==> src/rtl/updown_counter_with_history_pkg.sv <==
// Shared constants and helpers for the up/down counter with history FIFO.
package counter_pkg;

  localparam int MODE_WRAP     = 0;
  localparam int MODE_SATURATE = 1;

  // Ceiling log2, usable in parameter/localparam expressions.
  function automatic int clog2(input int value);
    int result;
    result = 0;
    for (int v = value - 1; v > 0; v = v >> 1) begin
      result = result + 1;
    end
    return result;
  endfunction

endpackage

==> src/rtl/updown_counter_with_history_if.sv <==
// Button/switch inputs and counter/history outputs of the counter block.
interface updown_counter_with_history_if #(
  parameter int WIDTH = 4,
  parameter int DEPTH = 4
);
  import counter_pkg::*;

  localparam int CNT_W = clog2(DEPTH + 1);

  logic             upButton;
  logic             downButton;
  logic             loadButton;
  logic             popButton;
  logic [WIDTH-1:0] switches;
  logic [WIDTH-1:0] counter;
  logic [WIDTH-1:0] fifoHead;
  logic [CNT_W-1:0] fifoCount;
  logic             fifoEmpty;
  logic             fifoFull;
  logic             overflow;

  // Board side: drives the raw buttons and switches, watches the results.
  modport master (
    output upButton, downButton, loadButton, popButton, switches,
    input  counter, fifoHead, fifoCount, fifoEmpty, fifoFull, overflow
  );

  // Counter side.
  modport slave (
    input  upButton, downButton, loadButton, popButton, switches,
    output counter, fifoHead, fifoCount, fifoEmpty, fifoFull, overflow
  );
endinterface

==> src/rtl/updown_counter_with_history_debouncer.sv <==
// Two-flop synchroniser plus tick-sampled debouncer emitting one pulse per press.
module button_debouncer import counter_pkg::*; #(
  parameter int DEBOUNCE_SAMPLES = 3
) (
  input  logic systemClock,
  input  logic resetButtonN,
  input  logic i_tick,
  input  logic i_button,
  output logic o_pulse
);
  localparam int SC_W = clog2(DEBOUNCE_SAMPLES + 1);
  localparam logic [SC_W-1:0] LAST_SAMPLE = SC_W'(DEBOUNCE_SAMPLES - 1);

  localparam logic [1:0] ST_IDLE      = 2'd0;
  localparam logic [1:0] ST_PRESSING  = 2'd1;
  localparam logic [1:0] ST_HELD      = 2'd2;
  localparam logic [1:0] ST_RELEASING = 2'd3;

  logic            r_sync1, r_sync2;
  logic [1:0]      r_state, w_state_next;
  logic [SC_W-1:0] r_samples, w_samples_next;
  // Cleared by reset: IDLE will not accept a press until the button has been
  // seen released for a full qualification, so a button held through reset
  // never produces an action.
  logic            r_armed, w_armed_next;
  logic            r_pulse, w_pulse_next;

  // Bring the raw button into the clock domain.
  always_ff @(posedge systemClock or negedge resetButtonN) begin
    if (!resetButtonN) begin
      r_sync1 <= 1'b0;
      r_sync2 <= 1'b0;
    end else begin
      r_sync1 <= i_button;
      r_sync2 <= r_sync1;
    end
  end

  // Next-state logic; only advances on the sample tick.
  always_comb begin
    w_state_next   = r_state;
    w_samples_next = r_samples;
    w_armed_next   = r_armed;
    w_pulse_next   = 1'b0;
    if (i_tick) begin
      case (r_state)
        ST_PRESSING: begin
          if (!r_sync2) begin
            w_state_next   = ST_IDLE;
            w_samples_next = '0;
          end else if (r_samples == LAST_SAMPLE) begin
            w_state_next   = ST_HELD;
            w_samples_next = '0;
            w_pulse_next   = 1'b1;
          end else begin
            w_samples_next = r_samples + SC_W'(1);
          end
        end
        ST_HELD: begin
          if (!r_sync2) begin
            w_state_next   = ST_RELEASING;
            w_samples_next = SC_W'(1);
          end
        end
        ST_RELEASING: begin
          if (r_sync2) begin
            w_state_next   = ST_HELD;
            w_samples_next = '0;
          end else if (r_samples == LAST_SAMPLE) begin
            w_state_next   = ST_IDLE;
            w_samples_next = '0;
          end else begin
            w_samples_next = r_samples + SC_W'(1);
          end
        end
        default: begin
          if (!r_armed) begin
            if (r_sync2) begin
              w_samples_next = '0;
            end else if (r_samples == LAST_SAMPLE) begin
              w_armed_next   = 1'b1;
              w_samples_next = '0;
            end else begin
              w_samples_next = r_samples + SC_W'(1);
            end
          end else if (r_sync2) begin
            w_state_next   = ST_PRESSING;
            w_samples_next = SC_W'(1);
          end
        end
      endcase
    end
  end

  // State, sample count and registered action pulse.
  always_ff @(posedge systemClock or negedge resetButtonN) begin
    if (!resetButtonN) begin
      r_state   <= ST_IDLE;
      r_samples <= '0;
      r_armed   <= 1'b0;
      r_pulse   <= 1'b0;
    end else begin
      r_state   <= w_state_next;
      r_samples <= w_samples_next;
      r_armed   <= w_armed_next;
      r_pulse   <= w_pulse_next;
    end
  end

  assign o_pulse = r_pulse;
endmodule

==> src/rtl/updown_counter_with_history.sv <==
// Debounced up/down/load counter that logs every change into a history FIFO.
module updown_counter_with_history import counter_pkg::*; #(
  parameter int WIDTH             = 4,
  parameter int CLOCK_SCALER_BITS = 16,
  parameter int DEBOUNCE_SAMPLES  = 3,
  parameter int SATURATE          = MODE_WRAP,
  parameter int DEPTH             = 4
) (
  input logic systemClock,
  input logic resetButtonN,
  updown_counter_with_history_if.slave bus
);
  localparam int CNT_W = clog2(DEPTH + 1);
  localparam int PTR_W = clog2(DEPTH);
  localparam logic [WIDTH-1:0] MAX_VALUE = '1;

  logic [CLOCK_SCALER_BITS-1:0] r_scaler;
  logic                         w_tick;
  logic [3:0]                   w_raw_buttons, w_actions;
  logic                         w_up, w_down, w_load, w_pop;

  logic [WIDTH-1:0] r_counter, w_value_next;
  logic [WIDTH-1:0] r_mem [DEPTH];
  logic [PTR_W-1:0] r_rd_ptr, r_wr_ptr, w_rd_next;
  logic [CNT_W-1:0] r_fifo_count, w_fifo_count_next;
  logic [WIDTH-1:0] r_head, w_head_next;
  logic             r_overflow;
  logic             w_push, w_pop_ok, w_empty, w_full;

  // Free-running prescaler; the all-ones cycle is the one-cycle sample tick.
  always_ff @(posedge systemClock or negedge resetButtonN) begin
    if (!resetButtonN) r_scaler <= '0;
    else               r_scaler <= r_scaler + CLOCK_SCALER_BITS'(1);
  end
  assign w_tick = &r_scaler;

  assign w_raw_buttons = {bus.popButton, bus.loadButton, bus.downButton, bus.upButton};
  for (genvar gi = 0; gi < 4; gi++) begin : g_button
    button_debouncer #(.DEBOUNCE_SAMPLES(DEBOUNCE_SAMPLES)) u_debouncer (
      .systemClock  (systemClock),
      .resetButtonN (resetButtonN),
      .i_tick       (w_tick),
      .i_button     (w_raw_buttons[gi]),
      .o_pulse      (w_actions[gi])
    );
  end
  assign {w_pop, w_load, w_down, w_up} = w_actions;

  // Next count: load wins, up+down cancel, saturate mode ignores steps past the ends.
  always_comb begin
    w_value_next = r_counter;
    if (w_load) begin
      w_value_next = bus.switches;
    end else if (w_up && !w_down) begin
      if (!(SATURATE == MODE_SATURATE && r_counter == MAX_VALUE))
        w_value_next = r_counter + WIDTH'(1);
    end else if (w_down && !w_up) begin
      if (!(SATURATE == MODE_SATURATE && r_counter == '0))
        w_value_next = r_counter - WIDTH'(1);
    end
  end

  // Only a real change of value is a commit.
  assign w_push   = (w_value_next != r_counter);
  assign w_empty  = (r_fifo_count == '0);
  assign w_full   = (r_fifo_count == CNT_W'(DEPTH));
  assign w_pop_ok = w_pop && !w_empty;

  // FIFO bookkeeping: a push into a full FIFO without a pop drops the oldest entry.
  always_comb begin
    w_rd_next         = r_rd_ptr;
    w_fifo_count_next = r_fifo_count;
    if (w_pop_ok || (w_push && w_full))
      w_rd_next = r_rd_ptr + PTR_W'(1);
    if (w_push && !w_pop_ok && !w_full)
      w_fifo_count_next = r_fifo_count + CNT_W'(1);
    else if (w_pop_ok && !w_push)
      w_fifo_count_next = r_fifo_count - CNT_W'(1);
    // The entry written this cycle becomes the head when it lands on the new read slot.
    if (w_fifo_count_next == '0)
      w_head_next = '0;
    else if (w_push && (w_rd_next == r_wr_ptr))
      w_head_next = w_value_next;
    else
      w_head_next = r_mem[w_rd_next];
  end

  // History storage; contents are don't-care until written, so no reset.
  always_ff @(posedge systemClock) begin
    if (w_push) r_mem[r_wr_ptr] <= w_value_next;
  end

  // Counter, pointers, count, registered head and sticky overflow.
  always_ff @(posedge systemClock or negedge resetButtonN) begin
    if (!resetButtonN) begin
      r_counter    <= '0;
      r_rd_ptr     <= '0;
      r_wr_ptr     <= '0;
      r_fifo_count <= '0;
      r_head       <= '0;
      r_overflow   <= 1'b0;
    end else begin
      r_counter    <= w_value_next;
      r_rd_ptr     <= w_rd_next;
      r_fifo_count <= w_fifo_count_next;
      r_head       <= w_head_next;
      if (w_push) r_wr_ptr <= r_wr_ptr + PTR_W'(1);
      if (w_push && w_full && !w_pop_ok) r_overflow <= 1'b1;
    end
  end

  assign bus.counter   = r_counter;
  assign bus.fifoHead  = r_head;
  assign bus.fifoCount = r_fifo_count;
  assign bus.fifoEmpty = w_empty;
  assign bus.fifoFull  = w_full;
  assign bus.overflow  = r_overflow;
endmodule

==> src/flat_wrapper.sv <==
// flat-port wrapper written by rule: the top's interface ports become plain ports
module updown_counter_with_history_flat import counter_pkg::*;
#(
  parameter int WIDTH             = 4,
  parameter int CLOCK_SCALER_BITS = 16,
  parameter int DEBOUNCE_SAMPLES  = 3,
  parameter int SATURATE          = MODE_WRAP,
  parameter int DEPTH             = 4
)
  (systemClock, resetButtonN, bus_upButton, bus_downButton, bus_loadButton, bus_popButton, bus_switches, bus_counter, bus_fifoHead, bus_fifoCount, bus_fifoEmpty, bus_fifoFull, bus_overflow);
  updown_counter_with_history_if #(.WIDTH(WIDTH), .DEPTH(DEPTH)) bus_i ();
  input logic systemClock;
  input logic resetButtonN;
  input wire logic [$bits(bus_i.upButton)-1:0] bus_upButton;
  input wire logic [$bits(bus_i.downButton)-1:0] bus_downButton;
  input wire logic [$bits(bus_i.loadButton)-1:0] bus_loadButton;
  input wire logic [$bits(bus_i.popButton)-1:0] bus_popButton;
  input wire logic [$bits(bus_i.switches)-1:0] bus_switches;
  output wire logic [$bits(bus_i.counter)-1:0] bus_counter;
  output wire logic [$bits(bus_i.fifoHead)-1:0] bus_fifoHead;
  output wire logic [$bits(bus_i.fifoCount)-1:0] bus_fifoCount;
  output wire logic [$bits(bus_i.fifoEmpty)-1:0] bus_fifoEmpty;
  output wire logic [$bits(bus_i.fifoFull)-1:0] bus_fifoFull;
  output wire logic [$bits(bus_i.overflow)-1:0] bus_overflow;
  assign bus_i.upButton = bus_upButton;
  assign bus_i.downButton = bus_downButton;
  assign bus_i.loadButton = bus_loadButton;
  assign bus_i.popButton = bus_popButton;
  assign bus_i.switches = bus_switches;
  assign bus_counter = bus_i.counter;
  assign bus_fifoHead = bus_i.fifoHead;
  assign bus_fifoCount = bus_i.fifoCount;
  assign bus_fifoEmpty = bus_i.fifoEmpty;
  assign bus_fifoFull = bus_i.fifoFull;
  assign bus_overflow = bus_i.overflow;
  updown_counter_with_history #(.WIDTH(WIDTH), .CLOCK_SCALER_BITS(CLOCK_SCALER_BITS), .DEBOUNCE_SAMPLES(DEBOUNCE_SAMPLES), .SATURATE(SATURATE), .DEPTH(DEPTH)) u_core (.systemClock(systemClock), .resetButtonN(resetButtonN), .bus(bus_i));
endmodule
==> config.mk <==
export PLATFORM = ihp-sg13g2
export DESIGN_NAME = updown_counter_with_history_flat
export DESIGN_NICKNAME = d
export VERILOG_FILES = /design/src/rtl/updown_counter_with_history_pkg.sv /design/src/rtl/updown_counter_with_history_if.sv /design/src/rtl/updown_counter_with_history_debouncer.sv /design/src/rtl/updown_counter_with_history.sv /design/src/flat_wrapper.sv
export SDC_FILE = /design/constraint.sdc
export NUM_CORES = 1
export LEC_CHECK = 0
export BUFFER_PORTS_ARGS = -buffer_cell sg13g2_buf_2
export CORE_MARGIN = 24
export CORE_UTILIZATION = 50
export CTS_BUF_LIST = sg13g2_buf_2 sg13g2_buf_4 sg13g2_buf_8
export DETAILED_ROUTE_END_ITERATION = 12
export PLACE_DENSITY = 0.7
export SLEW_MARGIN = 30
export SYNTH_ARGS = -nofsm -noshare
export SYNTH_HDL_FRONTEND = slang
export SYNTH_SLANG_ARGS = --single-unit
==> constraint.sdc <==
create_clock -name systemClock -period 2.55 [get_ports systemClock]
set_input_delay 0.51 -clock systemClock [delete_from_list [all_inputs] [get_ports systemClock]]
set_output_delay 0.51 -clock systemClock [all_outputs]
set_load 0.005 [all_outputs]
# == After elaboration in Yosys (flattened, before gate mapping) ==
# Memory sizes are Yosys's and may differ from the RTL's.
# Index checks and enable logic that the tools add are counted.
# classes
add_sub_neg,11
eq_ne,35
muxes,90
n_bitwise,4
n_reduce_logical,43
# op_table
cell,n
$mux W2,49
$reduce_and A21 Y1,4
$reduce_and A18 Y1,4
$reduce_and A17 Y1,4
$pmux W2 S3,8
$reduce_bool A4 Y1,8
$mux W1,26
$eq A2 B2 Y1 const B,12
$ne A3 B3 Y1 const B,8
$mux W4,5
$ne A5 B2 Y1 const B,4
$add A16 B1 Y16 const B,1
$reduce_and A16 Y1,1
$add A2 B1 Y2 const B,6
$reduce_or A3 Y1,4
$logic_and A1 B1 Y1,9
$eq A2 B1 Y1 const B,4
$ne A2 B2 Y1 const B,4
$logic_not A1 Y1,6
$logic_not A3 Y1,2
$mux W3,2
$add A4 B1 Y4 const B,1
$ne A4 B4 Y1,1
$not A1 Y1,4
other kinds (6),6
# totals
reg_bits,64
mem_bits_rw,16
in_bits,10
out_inout_bits,14
elab_cells,215
n_memories,1
# mem_list
memory,words,width,read_ports,rd_clocked_by_memory_dff,write_ports,line,rtl
u_core.r_mem,4,4,1,0,1,updown_counter_with_history.sv:23,logic [WIDTH-1:0] r_mem [DEPTH];

# == Longest topological paths before layout ==
# Gate-level depths: netlist of the first run.
# depth
depth_word,13
depth_mapped,8
ltp_nobuf,7

# == Hierarchy ==
# A second synthesis of the first run with hierarchy kept.
# hier_totals
cells_unflattened,416
area_unflattened_um2,7395.3
# modules_own_cells
mod,n_inst,cells_per_inst,area_each_um2,seq_area_each_um2
updown_counter_with_history,1,248,4461.6,2351.5
button_debouncer (u_core.g_button[0].u_debouncer ...),3,41,722.1,391.9
button_debouncer (u_core.g_button[2].u_debouncer),1,45,767.5,391.9

# == Worst setup path before layout of the first run ==
# Ideal clock, no wire load.
# synth_path
path_type,input port to flip-flop
start,input bus_switches[3]
end,register u_core.r_head[2] (netlist: u_core.bus.fifoHead[2])
setup_time_ps,128
arrival_ps,1474
t_required_ps,2422
setup_slack_ps,948
path_stages,8
path_buffers,1
path_cell_list,xor2_1 > nor3_1 > a221oi_1 > buf_1 > mux2_1 > or2_1 > nand4_1 > o21ai_1
# synth_between
elab_chain_cells,9
word_cells_on_any_way,17
cone_classes,eq/ne (2); mux (6); reduce/logical (8); memory (1)
# synth_lines
item,line,rtl
start: declaration,flat_wrapper.sv:18,input wire logic [$bits(bus_i.switches)-1:0] bus_switches;
$mux W4 (*),updown_counter_with_history.sv:52,if (w_load) begin
$ne A4 B4 Y1 (*),updown_counter_with_history.sv:64,assign w_push = (w_value_next != r_counter);
"parallel branches: the longest is 6 deep, another holds $mem_v2 Z4 W4",--,
$mux W4 (*),updown_counter_with_history.sv:80,if (w_fifo_count_next == '0)
via u_core.w_head_next[2],updown_counter_with_history.sv:26,"logic [WIDTH-1:0] r_head, w_head_next;"
end signal: assignment,updown_counter_with_history.sv:106,r_head <= w_head_next;
end: declaration,updown_counter_with_history.sv:26,
# Mark *: on every way through the listed nets, which the timed path passes.
# A chain may end at the register's enable or synchronous reset.

# == Final worst setup path of the first run ==
# layout_path
start,register u_core.r_scaler[2]
end,register u_core.g_button[0].u_debouncer.r_samples[1]
# layout_between
elab_chain_cells,1
# layout_lines
item,line,rtl
start: declaration,updown_counter_with_history.sv:17,logic [CLOCK_SCALER_BITS-1:0] r_scaler;
start signal: assignment,updown_counter_with_history.sv:33,else r_scaler <= r_scaler + CLOCK_SCALER_BITS'(1);
$reduce_and A18 Y1 (no source line),--,
end signal: assignment,updown_counter_with_history_debouncer.sv:104,r_samples <= w_samples_next;
end: declaration,updown_counter_with_history_debouncer.sv:21,"logic [SC_W-1:0] r_samples, w_samples_next;"
# No other way between the ends.

==> results of run 1 <==
## logic make-up after synthesis
group,after synthesis,synth area share [%]
AO/OA/AOI/OAI,62,8.41
XOR/XNOR,32,6.47
buffers and inverters,29,2.55
flip-flops,80,54.6
multiplexers,28,7.35
other,1,0.101
AND/OR/NAND/NOR,168,20.5
## cell type report
class	instances	area, sq um	share of cell area, %
clock buffers	17	392	4.93
multi-input cells	290	3070	38.6
repair buffers	42	350	4.41
flip-flops and latches	80	3920	49.3
inverters	18	98.0	1.23
tie cells	16	116	1.46
## per-stage QoR
stage          instances  worst slack, ps
2_1_floorplan        415              948
3_5_place_dp         446              691
4_1_cts              463              798
3_3_place_gp         446              708
6_report             463              823
5_1_grt              463              633
## cell usage after synthesis (all sizes together)
cell type	count
dfrbpq	80
nand2	43
o21ai	38
mux2	27
nor2	27
nand3	19
inv	18
xnor2	18
nor3	17
nand2b	15
xor2	14
a21oi	13
buf	11
or2	10
nor2b	9
nand4	7
a21o	6
nor4	5
and2	4
or4	4
a221oi	3
and3	3
or3	3
a22oi	2
and4	2
mux4	1
tiehi	1
## worst max-delay path, delay by kind of cell, from the launching register on
| kind | cells | cell delay, ps |
|---|---|---|
| AND/OR/NAND/NOR | 6 | 1170 |
| flip-flops | 1 | 200 |
| buffers and inverters | 1 | 180 |
| AO/OA/AOI/OAI | 1 | 60 |
## metal layers
metal   GRT usage, %  share of wire (%)
Metal2          14.2                 55
Metal3          7.78                 42
Metal4             0                3.0
Metal5             0               0.14
## cell usage in the layout, fill, tap and decap left out
master and count:
dfrbpq_1 80, nand2_1 43, o21ai_1 38, mux2_1 27, nor2_1 27, buf_2 25, nand3_1 19, inv_1 18
xnor2_1 18, nor3_1 17, buf_1 17, buf_8 16, tiehi 16, nand2b_1 15, xor2_1 14, a21oi_1 13
or2_1 10, nor2b_1 9, nand4_1 7, a21o_1 6, nor4_1 5, and2_1 4, or4_1 4, and3_1 3
or3_1 3, a221oi_1 3, and4_1 2, a22oi_1 2, mux4_1 1, buf_4 1
## report_power, final
part / total (mW) / switching [mW] / internal [mW]
logic: 0.0514 / 0.0312 / 0.0201
registers: 1.69 / 0.00624 / 1.68
clock network: 0.773 / 0.301 / 0.472
## registers in the layout (all words and copies together) (netlist names)
signal / count
u_core.r_wr_ptr: 2
u_core.bus.fifoCount: 3
u_core.bus.counter: 4
u_core.g_button.u_debouncer.r_sync2: 4
u_core.r_scaler: 16
u_core.g_button.u_debouncer.r_state: 8
u_core.g_button.u_debouncer.r_samples: 8
u_core.bus.overflow: 1
u_core.g_button.u_debouncer.o_pulse: 4
u_core.r_mem: 16
u_core.g_button.u_debouncer.r_armed: 4
u_core.g_button.u_debouncer.r_sync1: 4
u_core.bus.fifoHead: 4
u_core.r_rd_ptr: 2
## worst max path at each step
stage / end / slack [ps] / cells after the start
6_report: u_core.g_button[0].u_debouncer.r_samples[1] / 820 / 8
5_1_grt: u_core.g_button[0].u_debouncer.r_samples[1] / 630 / 8
4_1_cts: u_core.g_button[0].u_debouncer.r_samples[1] / 800 / 8
3_5_place_dp: u_core.bus.fifoHead[2] / 690 / 8
3_3_place_gp: u_core.bus.fifoHead[2] / 710 / 8
2_1_floorplan: u_core.bus.fifoHead[2] / 950 / 8
==> flow_summary_export.csv, run 1 <==
group,metric,value,unit
global_routing,grt_max_degree,17,
power,total_power,2.51,mW
worst_setup_path,rrSetupSlack,820,ps
outcome,violations,"fanout limit",
logic_synthesis,ys_seq_area_share,54.6,%
clock_tree,clockRootBuffer,"buf_4",
clock_tree,htreeDepth,4,
clock_tree,cts_resized,0,
timing,worst_slew_pin_slew,328,ps
worst_setup_path,r2r_cells,8,
routing,via_per_inst,6.28,
logic_synthesis,yosys-top-cells-area,"dfrbpq_1, mux2_1, o21ai_1",
timing,hold_viol_final,0,
routing,dr.first_iter.drc_count,159,
clock_tree,postCtsSetupRepairBufs,0,
routing,drc,0,
final_layout,n_antenna_cell,0,
timing,finalMaxSlewViolations,0,
routing,final_antenna_net_count,0,
final_layout,fill_cells,753,
clock_tree,cts_tree,"built",
timing,skew,7.31,ps
routing,drt-metal2-wl,5700,microns
worst_setup_path,r2r_end,"u_core.g_button[0].u_debouncer.r_samples[1]",
min_path,worstHoldPathType,"flop to flop",
worst_setup_path,slowest_stage,"and4_1",
logic_synthesis,ys_types,28,
flow_run,drv_cap,0,
min_path,hold_path_depth,0,
logic_synthesis,yosys.area.top_type,"dfrbpq_1",
worst_setup_path,crit_top_cell,"and4_1",
logic_synthesis,synth-seq-cells,80,
timing,finalCritPeriodShare,67.7,%
clock_tree,cts_hold_buf,0,
die,die_y,168,microns
global_routing,grtUsageTotal,5.31,%
worst_setup_path,cp_cell_sequence,"and4_1 > and3_1 > and4_1 > nand3_1 > buf_1 > nor2_1 > nand4_1 > o21ai_1",
worst_setup_path,worstSetupPathType,"flop to flop",
clock_tree,cts.sinks,80,
die,die_w,168,microns
place,io_buffers,23,
worst_setup_path,crit_start,"u_core.r_scaler[2]",
place,dp_hpwl,7930,microns
timing,max_slew_margin,86.9,%
timing,drv_fanout,1,
die,num_rows,31,
timing,fin_crit,1730,ps
logic_synthesis,synth_cells,400,
power,leakage,418,nW
clock_tree,cts-buffers-inserted,17,
routing,first_pass_iters,4,
routing,vias,2906,
die,io_pins,24,
power,power_density,316,mW/mm^2
worst_setup_path,crit_arrival,1930,ps
logic_synthesis,syn_area_per_cell,17.9,sq um
clock_tree,cts_buffer_depth,2,
final_layout,finalNetCount,475,
global_routing,grt-ovfl-total,0,
logic_synthesis,synth_area,0.00718,sq mm
die,die-area,0.0282,sq mm
worst_setup_path,cp-start-kind,"flop",
final_layout,final_area,0.00795,sq mm
global_routing,grt_pass1_wl,17600,microns
worst_setup_path,crit_path_max_incr_delay,260,ps
logic_synthesis,synth.top_cell.area_share,54.6,%
timing,setup_tns,0,ps
die,start_util,51.3,%
global_routing,grt_pass1_vias,2999,
die,tap_cells,0,
timing,setup_viol,0,
final_layout,syn_to_final_growth,10.7,%
place,placed_area,0.00755,sq mm
min_path,min_from,"u_core.g_button[1].u_debouncer.r_sync1",
final_layout,drive_above_1_share,9.07,%
die,coreArea,0.0140,sq mm
clock_tree,path_clk_slew,30,ps
routing,routed_wl,10300,microns
global_routing,grt_antenna_before_repair,0,
timing,grt_setup_unrepaired,"false",
routing,wl_per_cell,22.3,microns
worst_setup_path,r2r-start,"u_core.r_scaler[2]",
min_path,min_to,"u_core.g_button[1].u_debouncer.r_sync2",
final_layout,final_util,56.7,%
worst_setup_path,end_kind,"flop",
routing,metal3WireLength,4320,microns
timing,worst_hold_slack,192,ps
logic_synthesis,yosys_warnings,1,
timing,fmax,579,MHz
power,ir_drop,3.82,mV
place,routabilityCongestion,0.471,
worst_setup_path,crit_required,2750,ps
routing,route.metal4.wl,314,microns
worst_setup_path,cp_max_fo,6,
outcome,status,"finished, violations left",
clock_tree,clk_latency,330,ps
(Power assumes the default switching activity.)
==> run 2: changes to the inputs <==
ABC_AREA = 1   (was default)
PLACE_DENSITY = 0.72   (was 0.7)
clock period = 1.5 ns   (was 2.55 ns; I/O delays follow)
==> run 2 against run 1 <==
Against the previous run: the flow finishes with violations (fanout limit, setup timing); setup slack got worse by 1100 ps; non-clock buffer count rose by 109; final area is 19% higher; combinational power is 16% higher; cell count up 46%; clock power is 100% higher; critical path type unchanged; largest cell class unchanged; highest routed layer is now Metal4.
==> flow_summary_export.csv, run 2 <==
group,metric,value,unit
timing,fin_ws,-296,ps
global_routing,grt_pass1_wl,21800,microns
global_routing,grt_max_degree,17,
min_path,worstHoldPathType,"input pin to flop",
clock_tree,clk_latency,330,ps
timing,grt_setup_unrepaired,"true",
final_layout,final_common_cell,"buf_1",
worst_setup_path,r2r-start,"u_core.bus.counter[0]",
timing,fmax,557,MHz
routing,wl_per_cell,19.7,microns
worst_setup_path,r2r_end,"u_core.bus.fifoHead[3]",
routing,vias,3719,
place,pre_cts_slack,-366,ps
global_routing,grt-ovfl-total,0,
global_routing,busiest_layer,"Metal2",
die,tap_cells,0,
timing,max_slew_margin,91.7,%
power,p_sw,628,uW
logic_synthesis,synth_common_cells,"nand2_1, dfrbpq_1, inv_1, nand3_1, o21ai_1",
worst_setup_path,crit_arrival,2010,ps
clock_tree,clockRootBuffer,"buf_4",
final_layout,largestRegisters,"u_core.r_mem (16), u_core.r_scaler (16)",
final_layout,drive_above_1_share,24.5,%
logic_synthesis,synthFlopType,"dfrbpq_1",
logic_synthesis,synth.top_cell.area_share,52.5,%
logic_synthesis,synth_area,0.00747,sq mm
global_routing,metal4_usage,0.234,%
clock_tree,path_clk_slew,40,ps
power,pwr-share-comb,1.3,%
die,start_util,52.3,%
power,power_density,467,mW/mm^2
place,io_buffers,23,
power,swShare,14.2,%
routing,routed_wl,13300,microns
clock_tree,cts_tree,"built",
logic_synthesis,yosys.area.top_type,"dfrbpq_1",
final_layout,finalNetCount,671,
routing,dr.first_iter.drc_count,200,
global_routing,grtUsagemetal3,9.40,%
timing,drv_fanout,1,
logic_synthesis,yosys_warnings,1,
logic_synthesis,yosys-top-cells-area,"dfrbpq_1, nand2_1, nand3_1",
worst_setup_path,r2r_cells,18,
routing,drc,0,
routing,first_pass_iters,4,
global_routing,grtUsageTotal,6.48,%
power,intPower,3.80,mW
die,num_rows,31,
min_path,min_from,"bus_loadButton",
power,power.share.sequential,63.0,%
global_routing,grtUsagemetal2,17.2,%
min_path,hold_path_depth,1,
timing,finalMaxSlewViolations,0,
worst_setup_path,cp_max_fo,5,
clock_tree,cts_buffer_depth,2,
timing,setup_viol,50,
power,leakage,363,nW
worst_setup_path,end_kind,"flop",
place,dp_hpwl,9200,microns
worst_setup_path,rrSetupSlack,-300,ps
logic_synthesis,synth-seq-cells,80,
clock_tree,htreeDepth,4,
logic_synthesis,ys_seq_area_share,52.5,%
logic_synthesis,synth_most_common_cell,"nand2_1",
outcome,violations,"fanout limit, setup timing",
final_layout,syn_to_final_growth,26.9,%
global_routing,grt_antenna_before_repair,0,
global_routing,grt_pass1_vias,3723,
timing,worst_slew_pin_slew,209,ps
power,p_clk_share,35.6,%
logic_synthesis,synth_cells,488,
outcome,status,"finished, violations left",
timing,finalCritPeriodShare,120,%
logic_synthesis,syn_area_per_cell,15.3,sq um
timing,fin_crit,1800,ps
clock_tree,cts.sinks,80,
routing,via_per_inst,5.52,
timing,worst_hold_slack,51.7,ps
routing,final_antenna_net_count,0,
logic_synthesis,ys_types,28,
flow_run,drv_cap,0,
power,ir_drop,16.9,mV
clock_tree,cts-buffers-inserted,17,
timing,hold_viol_final,0,
die,io_pins,24,
die,die-area,0.0290,sq mm
final_layout,n_antenna_cell,0,
worst_setup_path,crit_required,1720,ps
min_path,min_to,"u_core.g_button[2].u_debouncer.r_sync1",
clock_tree,cts_hold_buf,0,
die,coreArea,0.0143,sq mm
worst_setup_path,worstSetupPathType,"flop to flop",
die,die_y,170,microns
worst_setup_path,cp-start-kind,"flop",
timing,skew,3.05,ps
die,die_w,170,microns
place,routabilityCongestion,0.499,
final_layout,final_cell_mix,"buf_1, nand2_1, dfrbpq_1, inv_1, buf_2",
[run 2: cell count changes in the layout (fill, tap and decap cells not counted), moves of 9 or more]
cell	before	now
buf_1	17	98
buf_2	25	57
inv_1	18	60
mux2_1	27	2
nand2_1	43	78
nand2_2	0	31
nand3_1	19	52
nor2_2	0	16
nor2b_1	9	0
nor3_1	17	7
or2_1	10	0
[run 2: power by group through the flow]
stage          clock [mW]  sequential [mW]  combinational, mW
2_1_floorplan           0             2.81             0.0191
3_3_place_gp            0             2.82             0.0564
3_5_place_dp            0             2.82             0.0584
4_1_cts              1.61             2.79             0.0591
5_1_grt              1.70             2.79             0.0671
6_report             1.58             2.79             0.0597
[run 2: layout make-up]
class                           instances  area [sq um]
Multi-Input combinational cell        329          3200
Tie cell                               16           116
Timing Repair Buffer                  151          1320
Sequential cell                        80          3930
Fill cell                             693          4810
Inverter                               66           377
Clock buffer                           32           528
[run 2: what timing repair did]
action / CTS / global route
setup buffers: 57 / 15
gates resized for setup: 27 / 36
setup endpoints to repair: 48 / 56
pin swaps: 17 / 29
[run 2: how the worst max path moves through the flow]
| stage | startpoint | endpoint |
|---|---|---|
| final | u_core.bus.counter[0] | u_core.bus.fifoHead[3] |
| after detailed placement | u_core.bus.counter[0] | u_core.bus.fifoHead[3] |
| after global routing | u_core.bus.counter[0] | u_core.bus.fifoHead[2] |
| after global placement | u_core.bus.counter[1] | u_core.bus.fifoHead[3] |
| after CTS | u_core.g_button[1].u_debouncer.o_pulse | u_core.bus.fifoHead[1] |
| after floorplan | u_core.bus.counter[0] | u_core.bus.fifoHead[1] |
[run 2: worst max-delay path, cell delays in order (launching register included)]
cell and delay [ps]:
dfrbpq_2 200, nor2_2 100, nand3_1 140, nand2_1 70
nor2_2 40, nand2_2 30, nand2_2 60, xnor2_1 110
nor2_2 110, buf_1 100, a21oi_2 80, buf_1 80
nand2b_1 70, nor2_2 50, a21oi_2 70, inv_2 50
nor3_2 130, buf_2 130, a21oi_2 40
[run 2: per-stage QoR]
stage	power, mW	TNS, ps	cell area, sq um	util (%)	std cells
finish	4.42	-7000	9480	66.3	674
global placement	2.87	-4880	8320	58.3	592
CTS	4.46	-6770	9360	65.5	679
global route	4.56	-14730	9480	66.3	674
detailed placement	2.87	-6210	8330	58.3	593
floorplan	2.83	-2330	7600	-	503
[run 2: cells by family (layout without fill, tap and decap cells)]
| family | count (synthesis) | after routing | share of synthesized area, % |
|---|---|---|---|
| simple gates | 238 | 238 | 27.3 |
| mux | 2 | 2 | 0.486 |
| xor+xnor | 28 | 28 | 5.44 |
| buf+inv | 78 | 249 | 6.63 |
| other cells | 1 | 16 | 0.0972 |
| compound gates | 61 | 61 | 7.55 |
| flops | 80 | 80 | 52.5 |
[run 2: per-layer routing]
| layer | routed length (microns) | vias to the layer above |
|---|---|---|
| Metal5 | 0 | - |
| Metal4 | 620 | 0 |
| Metal3 | 5330 | 108 |
| Metal2 | 7320 | 1633 |
| Metal1 | - | 1978 |
==> run 3: changes to the inputs <==
PLACE_DENSITY = 0.77   (was 0.72)
==> run 3 against run 2 <==
Against the previous run: the run still ends with fanout limit, setup timing unresolved; clock-buffer cell count decreased by 2; setup slack got worse by 2.6 ps; power down 0.75%; first-iteration DRC count grew 46%; sequential share of layout area is 0.46 points higher; final area is 1.2% lower; die area unchanged; critical endpoint is now u_core.g_button[3].u_debouncer.r_samples[1]; flip-flop and latch count did not move; register-to-register slack barely moved; hold slack is essentially flat; utilization decreased by 0.79 points.
==> flow_summary_export.csv, run 3 (synthesis gave the netlist of run 2 again) <==
group,metric,value,unit
die,die-area,0.0290,sq mm
clock_tree,cts.sinks,80,
die,tap_cells,0,
timing,drv_fanout,1,
timing,grt_setup_unrepaired,"true",
clock_tree,htreeDepth,4,
timing,fmax,556,MHz
worst_setup_path,crit_arrival,2000,ps
timing,finalMaxSlewViolations,0,
worst_setup_path,r2r_cells,18,
die,io_pins,24,
timing,skew,7.61,ps
global_routing,grt_pass1_wl,21200,microns
global_routing,grt-ovfl-total,0,
place,dp_hpwl,9560,microns
final_layout,drive_above_1_share,22.3,%
clock_tree,clk_latency,330,ps
routing,drc,0,
worst_setup_path,slowest_stage,"dfrbpq_2",
min_path,min_to,"u_core.g_button[2].u_debouncer.r_sync1",
clock_tree,cts_buffer_depth,2,
timing,fin_ws,-299,ps
timing,setup_viol,49,
timing,worst_slew_pin_slew,239,ps
worst_setup_path,cp-start-kind,"flop",
power,power_density,469,mW/mm^2
global_routing,grt_antenna_before_repair,0,
worst_setup_path,r2r-start,"u_core.r_scaler[1]",
outcome,status,"finished, violations left",
timing,hold_viol_final,0,
worst_setup_path,crit_required,1700,ps
worst_setup_path,worstSetupPathType,"flop to flop",
min_path,worstHoldPathType,"input pin to flop",
routing,first_pass_iters,4,
global_routing,grt_max_degree,17,
timing,finalCritPeriodShare,120,%
clock_tree,cts-buffers-inserted,17,
timing,worst_hold_slack,52.1,ps
final_layout,final_cell_mix,"buf_1, dfrbpq_1, nand2_1, inv_1, nand3_1",
timing,fin_crit,1800,ps
min_path,min_from,"bus_loadButton",
clock_tree,clockRootBuffer,"buf_4",
worst_setup_path,rrSetupSlack,-300,ps
min_path,hold_path_depth,1,
die,num_rows,31,
routing,wl_per_cell,20.4,microns
final_layout,syn_to_final_growth,25.4,%
power,leakage,369,nW
final_layout,finalNetCount,666,
final_layout,final_common_cell,"buf_1",
final_layout,n_antenna_cell,0,
die,coreArea,0.0143,sq mm
power,ir_drop,6.20,mV
routing,dr.first_iter.drc_count,292,
outcome,violations,"fanout limit, setup timing",
worst_setup_path,cp_max_fo,7,
flow_run,drv_cap,0,
timing,max_slew_margin,90.5,%
clock_tree,path_clk_slew,30,ps
final_layout,largestRegisters,"u_core.r_mem (16), u_core.r_scaler (16)",
place,pre_cts_slack,-409,ps
global_routing,grtUsageTotal,6.26,%
worst_setup_path,cp_cell_sequence,"nand2_2 > nor2b_2 > nand2_2 > nor2b_2 > nand2_2 > nor2b_2 > nand2_2 > nor2b_2 > nand2_2 > nor2b_2 > nand3_1 > nor2_2 > nand3_1 > inv_4 > buf_8 > nand3_1 > buf_2 > o21ai_1",
routing,final_antenna_net_count,0,
die,die_w,170,microns
place,io_buffers,23,
clock_tree,cts_hold_buf,0,
worst_setup_path,end_kind,"flop",
routing,routed_wl,13600,microns
die,die_y,170,microns
place,routabilityCongestion,0.493,
clock_tree,cts_tree,"built",
worst_setup_path,r2r_end,"u_core.g_button[3].u_debouncer.r_samples[1]",
routing,via_per_inst,5.53,
routing,vias,3686,
worst_setup_path,crit_path_max_incr_delay,190,ps
global_routing,grt_pass1_vias,3570,
die,start_util,52.3,%
==> run 3: changes by cell type in the layout (fill, tap and decap cells not counted), sizes merged <==
cell,change
buf,-7
==> run 3: what timing repair did <==
item	4_1_cts	5_1_grt
cloned	0	0
setup buffers	38	26
pin swaps	23	31
resized for setup	20	38
endpoints found under the setup margin	48	53
==> run 3: cell type report <==
type,count,area (sq um)
multi-input combinational,329,3170
tie,16,116
timing repair buffer,146,1260
fill,694,4920
sequential,80,3930
inverter,66,377
clock buffer,30,510
==> run 3: power by group <==
group | switching (mW) | internal, mW
registers | 0.00510 | 2.78
logic | 0.0392 | 0.0161
clock network | 0.580 | 0.968
==> run 3: critical path, delay by kind of cell, from the launching register on <==
family | cells | cell delay, ps
DFF | 1 | 190
AOI/OAI and AO/OA | 1 | 80
buffers and inverters | 3 | 290
and+or+nand+nor | 14 | 1110
==> run 3: per-stage QoR <==
step                      area (sq um)  instances  utilization (%)  total power, mW  setup TNS (ps)
after floorplan                   7600        503                -             2.83           -2330
after global placement            8230        585             57.6             2.87           -3040
after detailed placement          8230        585             57.6             2.87           -6580
after CTS                         9080        650             63.5             4.41           -4930
after global routing              9370        667             65.6             4.51          -13580
final                             9370        667             65.6             4.39           -6200
==> run 3: how the worst max path moves through the flow <==
stage | slack, ps | startpoint | depth (start not counted) | endpoint
5_1_grt | -440 | u_core.r_scaler[1] | 18 | u_core.g_button[3].u_debouncer.r_samples[1]
3_3_place_gp | -280 | u_core.g_button[1].u_debouncer.o_pulse | 17 | u_core.bus.fifoHead[0]
3_5_place_dp | -410 | u_core.g_button[1].u_debouncer.o_pulse | 17 | u_core.bus.fifoHead[3]
6_report | -300 | u_core.r_scaler[1] | 18 | u_core.g_button[3].u_debouncer.r_samples[1]
2_1_floorplan | -220 | u_core.bus.counter[0] | 19 | u_core.bus.fifoHead[1]
4_1_cts | -260 | u_core.g_button[1].u_debouncer.o_pulse | 19 | u_core.bus.fifoHead[1]
==> run 3: per-layer routing <==
layer / up-vias / GRT usage [%] / part of all wire (%) / routed length (microns)
Metal1: 1968 / - / - / -
Metal2: 1621 / 16.6 / 56 / 7680
Metal3: 94 / 9.11 / 39 / 5320
Metal4: 3 / 0.187 / 4.4 / 601
Metal5: - / 0 / 0.23 / 32
